**config.mk**
```make
export PLATFORM = asap7
export DESIGN_NAME = universal_shift_reg_n
export DESIGN_NICKNAME = d
export VERILOG_FILES = /design/src/rtl/universal_shift_reg_n.sv
export SDC_FILE = /design/constraint.sdc
export NUM_CORES = 1
export LEC_CHECK = 0
export BUFFER_PORTS_ARGS = -buffer_cell BUFx2_ASAP7_75t_R
export CORE_UTILIZATION = 35
export CORNER = BC
export CTS_BUF_LIST = BUFx16f_ASAP7_75t_R
export DETAILED_ROUTE_END_ITERATION = 8
export SLEW_MARGIN = 20
export SYNTH_ARGS = -nofsm -noshare
export SYNTH_HDL_FRONTEND = slang
export SYNTH_SLANG_ARGS = --single-unit
```
**constraint.sdc**
```tcl
# times in ps, capacitances in fF
create_clock -name clk -period 400 [get_ports clk]
set_clock_uncertainty 15 [all_clocks]
set_input_delay 80 -clock clk [delete_from_list [all_inputs] [get_ports clk]]
set_output_delay 80 -clock clk [all_outputs]
set_load 1 [all_outputs]
```
**src/rtl/universal_shift_reg_n.sv**
```systemverilog
// Parametrised universal shift register with rotate, arithmetic-shift and
// clear modes, plus a counted burst engine that repeats a latched operation
// a programmable number of times and pulses done on completion.
module universal_shift_reg_n #(
    parameter int unsigned WIDTH = 8,
    // Derived from WIDTH; sized to hold 0..WIDTH. Not meant to be overridden.
    parameter int unsigned LEN_W = $clog2(WIDTH + 1)
) (
    input  logic             clk,
    input  logic             rst,
    input  logic             en,
    input  logic [2:0]       mode,
    input  logic [WIDTH-1:0] data_in,
    input  logic             msb_in,
    input  logic             lsb_in,
    input  logic             start,
    input  logic [LEN_W-1:0] burst_len,
    output logic [WIDTH-1:0] data_out,
    output logic             msb_out,
    output logic             lsb_out,
    output logic             busy,
    output logic             done
);

    localparam logic [2:0] MODE_HOLD = 3'd0;
    localparam logic [2:0] MODE_SHR  = 3'd1;
    localparam logic [2:0] MODE_SHL  = 3'd2;
    localparam logic [2:0] MODE_LOAD = 3'd3;
    localparam logic [2:0] MODE_ROR  = 3'd4;
    localparam logic [2:0] MODE_ROL  = 3'd5;
    localparam logic [2:0] MODE_ASR  = 3'd6;
    localparam logic [2:0] MODE_CLR  = 3'd7;

    localparam logic [LEN_W-1:0] LEN_MAX = LEN_W'(WIDTH);
    localparam logic [LEN_W-1:0] LEN_ONE = LEN_W'(1);

    typedef enum logic {
        S_IDLE  = 1'b0,
        S_BURST = 1'b1
    } state_e;

    state_e            state_q, state_d;
    logic [WIDTH-1:0]  data_q,  data_d;
    logic [LEN_W-1:0]  cnt_q,   cnt_d;
    logic [2:0]        mode_q,  mode_d;
    logic              done_q,  done_d;
    logic [LEN_W-1:0]  len_clamped;

    // One register operation; serial inputs are taken live on every call.
    function automatic logic [WIDTH-1:0] apply_op(
        input logic [2:0]       op,
        input logic [WIDTH-1:0] d,
        input logic             s_msb,
        input logic             s_lsb,
        input logic [WIDTH-1:0] load_val
    );
        logic [WIDTH-1:0] r;
        r = d;
        case (op)
            MODE_HOLD: r = d;
            MODE_SHR:  r = {s_msb, d[WIDTH-1:1]};
            MODE_SHL:  r = {d[WIDTH-2:0], s_lsb};
            MODE_LOAD: r = load_val;
            MODE_ROR:  r = {d[0], d[WIDTH-1:1]};
            MODE_ROL:  r = {d[WIDTH-2:0], d[WIDTH-1]};
            MODE_ASR:  r = {d[WIDTH-1], d[WIDTH-1:1]};
            MODE_CLR:  r = '0;
        endcase
        return r;
    endfunction

    // Requested burst lengths beyond WIDTH saturate at WIDTH.
    assign len_clamped = (burst_len > LEN_MAX) ? LEN_MAX : burst_len;

    // FSM state register.
    always_ff @(posedge clk or negedge rst) begin
        if (!rst) begin
            state_q <= S_IDLE;
        end else begin
            state_q <= state_d;
        end
    end

    // Next-state logic: enter BURST on a nonzero start, leave on last step.
    always_comb begin
        state_d = state_q;
        if (en) begin
            case (state_q)
                S_IDLE: begin
                    if (start && (len_clamped != '0)) begin
                        state_d = S_BURST;
                    end
                end
                S_BURST: begin
                    if (cnt_q == LEN_ONE) begin
                        state_d = S_IDLE;
                    end
                end
                default: state_d = S_IDLE;
            endcase
        end
    end

    // Datapath/output next values; done defaults low so it never sticks.
    always_comb begin
        data_d = data_q;
        cnt_d  = cnt_q;
        mode_d = mode_q;
        done_d = 1'b0;
        if (en) begin
            case (state_q)
                S_IDLE: begin
                    if (start) begin
                        // Latch the burst; data is untouched on the accept edge.
                        mode_d = mode;
                        cnt_d  = len_clamped;
                        if (len_clamped == '0) begin
                            done_d = 1'b1;
                        end
                    end else begin
                        data_d = apply_op(mode, data_q, msb_in, lsb_in, data_in);
                    end
                end
                S_BURST: begin
                    data_d = apply_op(mode_q, data_q, msb_in, lsb_in, data_in);
                    cnt_d  = cnt_q - LEN_ONE;
                    if (cnt_q == LEN_ONE) begin
                        done_d = 1'b1;
                    end
                end
                default: begin
                    cnt_d = '0;
                end
            endcase
        end
    end

    // Datapath registers; reset aborts any burst without a done pulse.
    always_ff @(posedge clk or negedge rst) begin
        if (!rst) begin
            data_q <= '0;
            cnt_q  <= '0;
            mode_q <= MODE_HOLD;
            done_q <= 1'b0;
        end else begin
            data_q <= data_d;
            cnt_q  <= cnt_d;
            mode_q <= mode_d;
            done_q <= done_d;
        end
    end

    assign data_out = data_q;
    assign msb_out  = data_q[WIDTH-1];
    assign lsb_out  = data_q[0];
    assign busy     = (state_q == S_BURST);
    assign done     = done_q;

endmodule

```
; After elaboration in Yosys (flattened, before gate mapping)
; Cells that the tools add are included.
[op_classes]
n_addsub = 1
magnitude_cmp = 1
eq_ne = 21
n_mux = 15
n_bitwise = 1
reduce_logical = 9
[ops]
columns = cell, count
row1 = $pmux W8 S7, 2
row2 = $eq A3 B3 Y1 const B, 8
row3 = $pmux W8 S2, 1
row4 = $eq A3 B2 Y1 const B, 4
row5 = $ne A2 B2 Y1 const B, 6
row6 = $mux W4, 2
row7 = $mux W8, 1
row8 = $pmux W4 S2, 1
row9 = $eq A3 B1 Y1 const B, 2
row10 = $logic_not A3 Y1, 2
row11 = $mux W1, 6
row12 = $reduce_and A6 Y1, 1
row13 = $eq A4 B1 Y1 const B, 1
row14 = $gt A4 B4 Y1 const B, 1
row15 = $logic_not A4 Y1, 1
row16 = $pmux W1 S2, 2
row17 = $reduce_and A4 Y1, 1
row18 = $reduce_bool A4 Y1, 1
row19 = $sub A4 B1 Y4 const B, 1
row20 = $reduce_and A3 Y1, 1
row21 = $reduce_and A2 Y1, 1
row22 = $logic_and A1 B1 Y1, 1
row23 = $not A1 Y1, 1
[word_totals]
register_bits = 17
input_bits = 21
output_inout_bits = 12
word_cells = 54

; Depth between registers and ports, before layout
; Gate-level depths: netlist (run 1).
[logic_depth]
depth_word = 7
mapped_depth = 7
ltp_nobuf = 5

; Worst setup path before layout (run 1)
; OpenSTA, ideal clock, no wires.
[synth_timing]
path_kind = input port to flip-flop
startpoint = input mode[0]
endpoint = register data_q[7] (netlist: data_out[7])
setup_ps = 14.7
arrival_time_ps = 189.5
t_required_ps = 370.3
slack_ps = 180.8
cell_stages = 6
path_buffers = 1
cell_sequence = BUFx6f -> NOR2x1 -> AO21x1 -> AOI21x1 -> AND2x4 -> AO31x2
[synth_between]
elab_chain_len = 4
elab_cells_between_ends = 14
cone_classes = eq/ne (9) / mux (3) / reduce/logical (2)
[synth_rtl]
columns = item, line_no
row1 = from (decl), 12  ; input logic [2:0] mode,
row2 = $eq A3 B1 Y1 (tied with other cells), 59  ; case (op)
row3 = $pmux W8 S7, 59
row4 = $mux W8, 113  ; if (start) begin
row5 = $pmux W8 S2, 111  ; case (state_q)
row6 = to (signal assigned), 146  ; data_q <= data_d;
row7 = to (decl), 43  ; logic [WIDTH-1:0] data_q, data_d;
; Several ways; a longest one is shown, not always the timed one. The select of a mux whose other input is x is not followed.
; A chain may end at the register's enable or synchronous reset.

; Final worst setup path (run 1)
[layout_timing]
startpoint = register state_q (netlist: busy)
endpoint = output busy
[layout_rtl]
columns = item, line_no
row1 = from (decl), 42  ; state_e state_q, state_d;
row2 = from (signal assigned), 80  ; state_q <= state_d;
row3 = to (decl), 21  ; output logic busy,
; No word-level cell between the ends.

==> metrics.csv, run 1 <==
metric;value;unit
routability cong.;0.516;
maximum capacitance violations;0;
CTS clk-pin slew, worst paths;8;ps
top achievable clock speed;3620;MHz
Overall Global Routing Usage;6.10;%
initial DRC count;41;
RSZ-0062 raised after global routing;false;
P_leak;13.5;nW
final wirelength;490;um
Critical Path AT;181;ps
Setup crit end;busy;
CTS sink cnt;17;
DR WL M3;208;um
# rows;29;
detailed-route via count;1815;
sequential element share of the synthesized area;28.5;%
CTS buffer count;3;
Antenna Cells;0;
Final Setup Violations;0;
largest net degree at the start of global routing;21;
final worst setup slack;124;ps
I/O Pins;33;
Post-Synthesis Cells;180;
Peak VDD IR;4.09;mV
hold crit path type;reg2reg;
Pre-Repair DR Iteration Count;4;
Multi-input gate area;14.1;um2
flop-to-flop setup slack;139;ps
IO buf count;32;
Max Used Layer;M5;
Synth warnings;1;
routed len/inst;1.76;um
Layout Nets;243;
Fin. Hold Viols;0;
post-DR vias/cell;6.51;
Remaining DRCs;0;
crit path max fanout;20;
setup bufs post-CTS;0;
Setup TNS;0;ps
Initial Utilization;36.1;%
Antenna Violating Nets Remaining;0;
half-perimeter wire length after placement;391;um
Mean Syn Cell Area;0.126;um2
Die Wd;10.0;um
Cell variety after synth;27;
R2R Path Start;busy;
Critical Path, Cell by Cell;INVx2 -> BUFx2;
synthesized area;22.6;um2
worst relative slew slack;69.9;%
Yosys top cell by area;DFFASRHQNx1;
CP max stage delay;78;ps
grt ovf;0;
worst path required time;305;ps
Root Buffer Master;BUFx16f;
wire length on M2;211;um
Seq. cell area;6.44;um2
Yosys reg bits;17;
hold buffers post-CTS;0;
Synth top area share;28.5;%
Filler cells;359;
CTS tree;done;
CTS-repair resized insts;0;
status;completed;
WS Path Type;reg2out;
htree depth;1;
top cells by area, synth;DFFASRHQNx1 29%, AO21x1 10%, AO221x1 9.0%, AO31x2 8.3%, AND2x2 7.7%;
Layout area overhead;20.7;%
r2r worst-path depth;5;
M4 wire len;53;um
CP max stage cell;DFFASRHQNx1;
reg-to-reg endpoint;data_out[7];
period utilization;69.0;%
crit path from;busy;
share of cells above drive strength 1;37.1;%
Die Height;10.0;um
Slew Viols, Final;0;
P per Cell Area;21400;nW/um2
die footprint;101;um2
Critical Path Sink Type;output port;
Final min period;276;ps
Worst setup SP type;register;
Clock Latency Late Sink;28;ps
Clock Tree Buf Depth;2;
first-pass GRT wire length;794;um
Place WS;139;ps
vias in the first global route;1631;
core box area;62.6;um2
worst-margin pin slew;96.3;ps
[registers in the layout, summed over array words and instances (netlist names)]
signal	cells
data_out	8
cnt_q	4
mode_q	3
busy	1
done	1
[worst min-delay path by stage]
| stage | from | to | slack [ps] | depth (start not counted) |
|---|---|---|---|---|
| finish | data_out[7] | data_out[7] | 33 | 2 |
| global route | data_out[7] | data_out[7] | 35 | 2 |
| CTS | data_out[7] | data_out[7] | 33 | 2 |
| detailed placement | data_out[7] | data_out[7] | 33 | 2 |
| global placement | data_out[7] | data_out[7] | 33 | 2 |
| floorplan | data_out[7] | data_out[7] | 30 | 2 |
[final cells by class]
type,count,share of cell area [%]
Sequential cell,17,23.6
Timing Repair Buffer,32,8.55
Multi-Input combinational cell,130,51.7
Clock inverter,1,0.214
Clock buffer,3,3.53
Tap cell,58,6.20
Tie cell,17,2.73
Inverter,21,3.47
[report_power, final]
group          switching [mW]  total [mW]  internal (mW)
Clock                  0.0265      0.0956         0.0692
Sequential             0.0471       0.152          0.105
Combinational           0.157       0.336          0.179
Total                   0.231       0.584          0.353
[cell usage in the layout (no fill, tap or decap), drive strengths merged]
| cell type | instances |
|---|---|
| AND2 | 21 |
| AND3 | 14 |
| AND4 | 2 |
| AND5 | 1 |
| AO21 | 27 |
| AO22 | 2 |
| AO221 | 14 |
| AO31 | 8 |
| AO32 | 2 |
| AOI21 | 4 |
| BUF | 35 |
| DFFASRHQN | 17 |
| INV | 22 |
| NAND2 | 4 |
| NOR2 | 6 |
| OA21 | 9 |
| OA211 | 2 |
| OAI22 | 1 |
| OR2 | 3 |
| OR3 | 3 |
| OR4 | 7 |
| TIEHI | 17 |
[worst max-delay path, delay by kind of cell, from the launching register on]
family | cells | cell delay [ps]
buffers and inverters | 2 | 72
DFF | 1 | 78
[logic make-up after synthesis]
group,synth area share (%)
flip-flops,28.5
buffers and inverters,8.90
other,0.194
AND/OR/NAND/NOR,24.6
AO/OA/AOI/OAI,37.8
[routing by layer]
| layer | up-vias | track usage [%] |
|---|---|---|
| M1 | 723 | - |
| M2 | 967 | 16.0 |
| M3 | 106 | 10.2 |
| M4 | 19 | 2.00 |
| M5 | 0 | 1.70 |
| M6 | 0 | 0 |
| M7 | - | 0 |
[synth_stat cells]
cell type,instances
AND3x1,14
BUFx3,3
AO31x2,8
NOR2x1,6
TIEHIx1,1
OR3x1,3
AND2x4,1
INVx2,2
OAI22x1,1
BUFx6f,3
OA21x2,9
AO221x1,14
OR4x1,7
AO21x1,26
AND4x1,2
AO21x2,1
AO22x1,2
AO32x1,2
AND2x2,20
OR2x2,3
AOI21x1,4
NAND2x1,4
OA211x2,2
INVx1,19
BUFx2,5
AND5x1,1
DFFASRHQNx1,17
[per-stage QoR]
step	util (%)	power, mW	area [um2]	std cells	hold WS (ps)
floorplan	-	0.452	23.3	196	29.7
detailed placement	42.0	0.489	26.3	275	32.9
CTS	43.6	0.584	27.3	279	33.2
finish	43.6	0.584	27.3	279	32.6
global route	43.6	0.605	27.3	279	35.5
global placement	42.0	0.488	26.3	275	32.8
Note: power is estimated with default switching activity, not from simulation.
==> inputs of run 2 (changes only) <==
Settings changed: ABC_AREA set to 1.
Clock period 400 ps to 260 ps, I/O delays scaled along.
==> run 2 against run 1 <==
Net effect: sequential power grew 64%; worst hold slack lost 17 ps; worst setup slack lost 85 ps; highest routed layer unchanged; largest cell class unchanged; register-to-register slack lost 100 ps; combinational power grew 56%.
==> metrics.csv, run 2 <==
metric;value;unit
Initial Utilization;36.8;%
Pre-Repair DR Iteration Count;3;
Die Height;10.7;um
routed len/inst;1.67;um
Crit path max-delay family;flip-flops;
CTS tree;done;
crit path max fanout;17;
Layout Cells excl Fill;314;
Mean Syn Cell Area;0.122;um2
switching power;0.454;mW
Slew Viols, Final;0;
CTS buffer count;3;
Fin. Hold Viols;0;
routability cong.;0.529;
Die Wd;10.7;um
vias in the first global route;1866;
core box area;72.3;um2
Final min period;221;ps
Internal;0.470;mW
Place WS;44.6;ps
detailed-route via count;1829;
half-perimeter wire length after placement;400;um
register share of total power;26.9;%
Placed Cells;310;
sequential element share of the synthesized area;24.2;%
Gate power share;56.8;%
R2R Path Start;busy;
first-pass GRT wire length;853;um
CTS clk-pin slew, worst paths;8;ps
max FFs per register;8;
synthesized area;26.6;um2
Yosys reg bits;17;
top achievable clock speed;4520;MHz
flop-to-flop setup slack;39;ps
period utilization;85.0;%
Synth top area share;24.2;%
P per Cell Area;30000;nW/um2
Pwr Total;0.924;mW
setup bufs post-CTS;0;
maximum capacitance violations;0;
worst relative slew slack;75.6;%
status;completed;
WS Path Type;reg2reg;
Clock Latency Late Sink;29;ps
Critical Path Sink Type;register;
htree depth;1;
Clock Tree Buf Depth;2;
share of cells above drive strength 1;24.2;%
hold crit path type;in2async;
Yosys top cell by area;DFFASRHQNx1;
top cells by area, synth;DFFASRHQNx1 24%, OAI21x1 14%, AOI21x1 11%, NOR2x1 7.2%, NAND2x1 5.9%;
CP max stage cell;DFFASRHQNx1;
Layout Nets;274;
RSZ-0062 raised after global routing;false;
P_leak;14.4;nW
# rows;31;
Cell variety after synth;31;
Remaining DRCs;0;
worst path bufs/invs;2;
grt ovf;0;
Critical Path AT;220;ps
Final Setup Violations;0;
worst-margin pin slew;78.0;ps
Overall Global Routing Usage;5.95;%
worst path required time;259;ps
r2r worst-path depth;7;
Post-Synthesis Cells;218;
switching share of power;49.1;%
Synth warnings;1;
most frequent cells in the layout;32 x OAI21x1, 32 x BUFx2, 28 x INVx1;
Layout area overhead;15.7;%
Synth top cells by count;32 x OAI21x1, 28 x INVx1, 25 x AOI21x1, 22 x NOR2x1, 18 x NAND2x1;
Critical Path, Cell by Cell;INVx6 -> BUFx3 -> AOI21x1 -> NOR2x1 -> NOR2x2 -> OAI21x1 -> OAI21x1;
post-DR vias/cell;5.82;
die footprint;115;um2
asr flop ratio synth;100;%
Antenna Violating Nets Remaining;0;
Main synth FF type;DFFASRHQNx1;
CP max stage delay;70;ps
Most Frequent Cell on Critical Path;OAI21x1;
IO buf count;32;
final worst setup slack;38.9;ps
I/O Pins;33;
Worst setup SP type;register;
top-count cell post-synth;OAI21x1;
Peak VDD IR;8.62;mV
CTS-repair resized insts;0;
hold buffers post-CTS;0;
CTS sink cnt;17;
largest net degree at the start of global routing;18;
initial DRC count;13;
clock power share;16.2;%
final wirelength;523;um
Root Buffer Master;BUFx16f;
Antenna Cells;0;
reg-to-reg endpoint;data_out[7];
Setup TNS;0;ps
-- run 2: cell types whose count changed in the layout (fill, tap and decap cells not counted), moves of 4 or more --
| cell | change |
|---|---|
| NOR3x1 | +9 |
| AND3x1 | -11 |
| AOI21x1 | +21 |
| AO31x2 | -8 |
| NOR2x2 | +6 |
| NAND2x2 | +4 |
| AO221x1 | -14 |
| AO21x1 | -18 |
| AND2x2 | -19 |
| NAND2x1 | +14 |
| INVx1 | +9 |
| NOR2x1 | +16 |
| OAI21x1 | +32 |
| OR4x1 | -6 |
-- run 2: layout make-up --
cell class / count / area [um2]
Clock buffer: 3 / 0.962
Clock inverter: 1 / 0.0583
Fill cell: 427 / 41.6
Inverter: 34 / 1.75
Multi-Input combinational cell: 147 / 16.6
Sequential cell: 17 / 6.44
Tap cell: 62 / 1.81
Tie cell: 17 / 0.744
Timing Repair Buffer: 33 / 2.42
-- run 2: kinds of logic after synthesis --
kind of cell	after synthesis	share of synthesized area (%)
AO/OA/AOI/OAI	77	33.1
buffers and inverters	53	13.3
flip-flops	17	24.2
other	1	0.164
AND/OR/NAND/NOR	70	29.2
-- run 2: power groups by stage --
stage | registers (mW) | logic, mW | clock network [mW]
6_report | 0.249 | 0.525 | 0.150
5_1_grt | 0.254 | 0.553 | 0.155
4_1_cts | 0.250 | 0.529 | 0.152
3_5_place_dp | 0.250 | 0.528 | 0
3_3_place_gp | 0.251 | 0.526 | 0
2_1_floorplan | 0.189 | 0.552 | 0
-- run 2: per-stage QoR --
stage / hold slack [ps] / instance area (um2) / utilization, %
6_report: 15.3 / 30.8 / 42.5
3_5_place_dp: 26.9 / 29.7 / 41.1
5_1_grt: 16.4 / 30.8 / 42.5
3_3_place_gp: 26.7 / 29.7 / 41.1
2_1_floorplan: 20.1 / 27.3 / -
4_1_cts: 16.3 / 30.8 / 42.5
-- run 2: how the worst max path moves through the flow --
stage / slack [ps] / cells after the start / endpoint / from
after global placement: 46 / 7 / data_out[7] / busy
after detailed placement: 45 / 7 / data_out[7] / busy
after CTS: 43 / 7 / data_out[7] / busy
final: 39 / 7 / data_out[7] / busy
after global routing: 31 / 7 / data_out[7] / busy
after floorplan: 73 / 7 / data_out[3] / mode_q[2]
-- run 2: layer usage --
metal	vias up	track usage, %	wire, um
M5	0	1.35	14
M7	-	0	0
M4	16	2.38	39
M2	988	13.4	220
M1	755	-	-
M3	70	11.7	249
M6	0	0	0
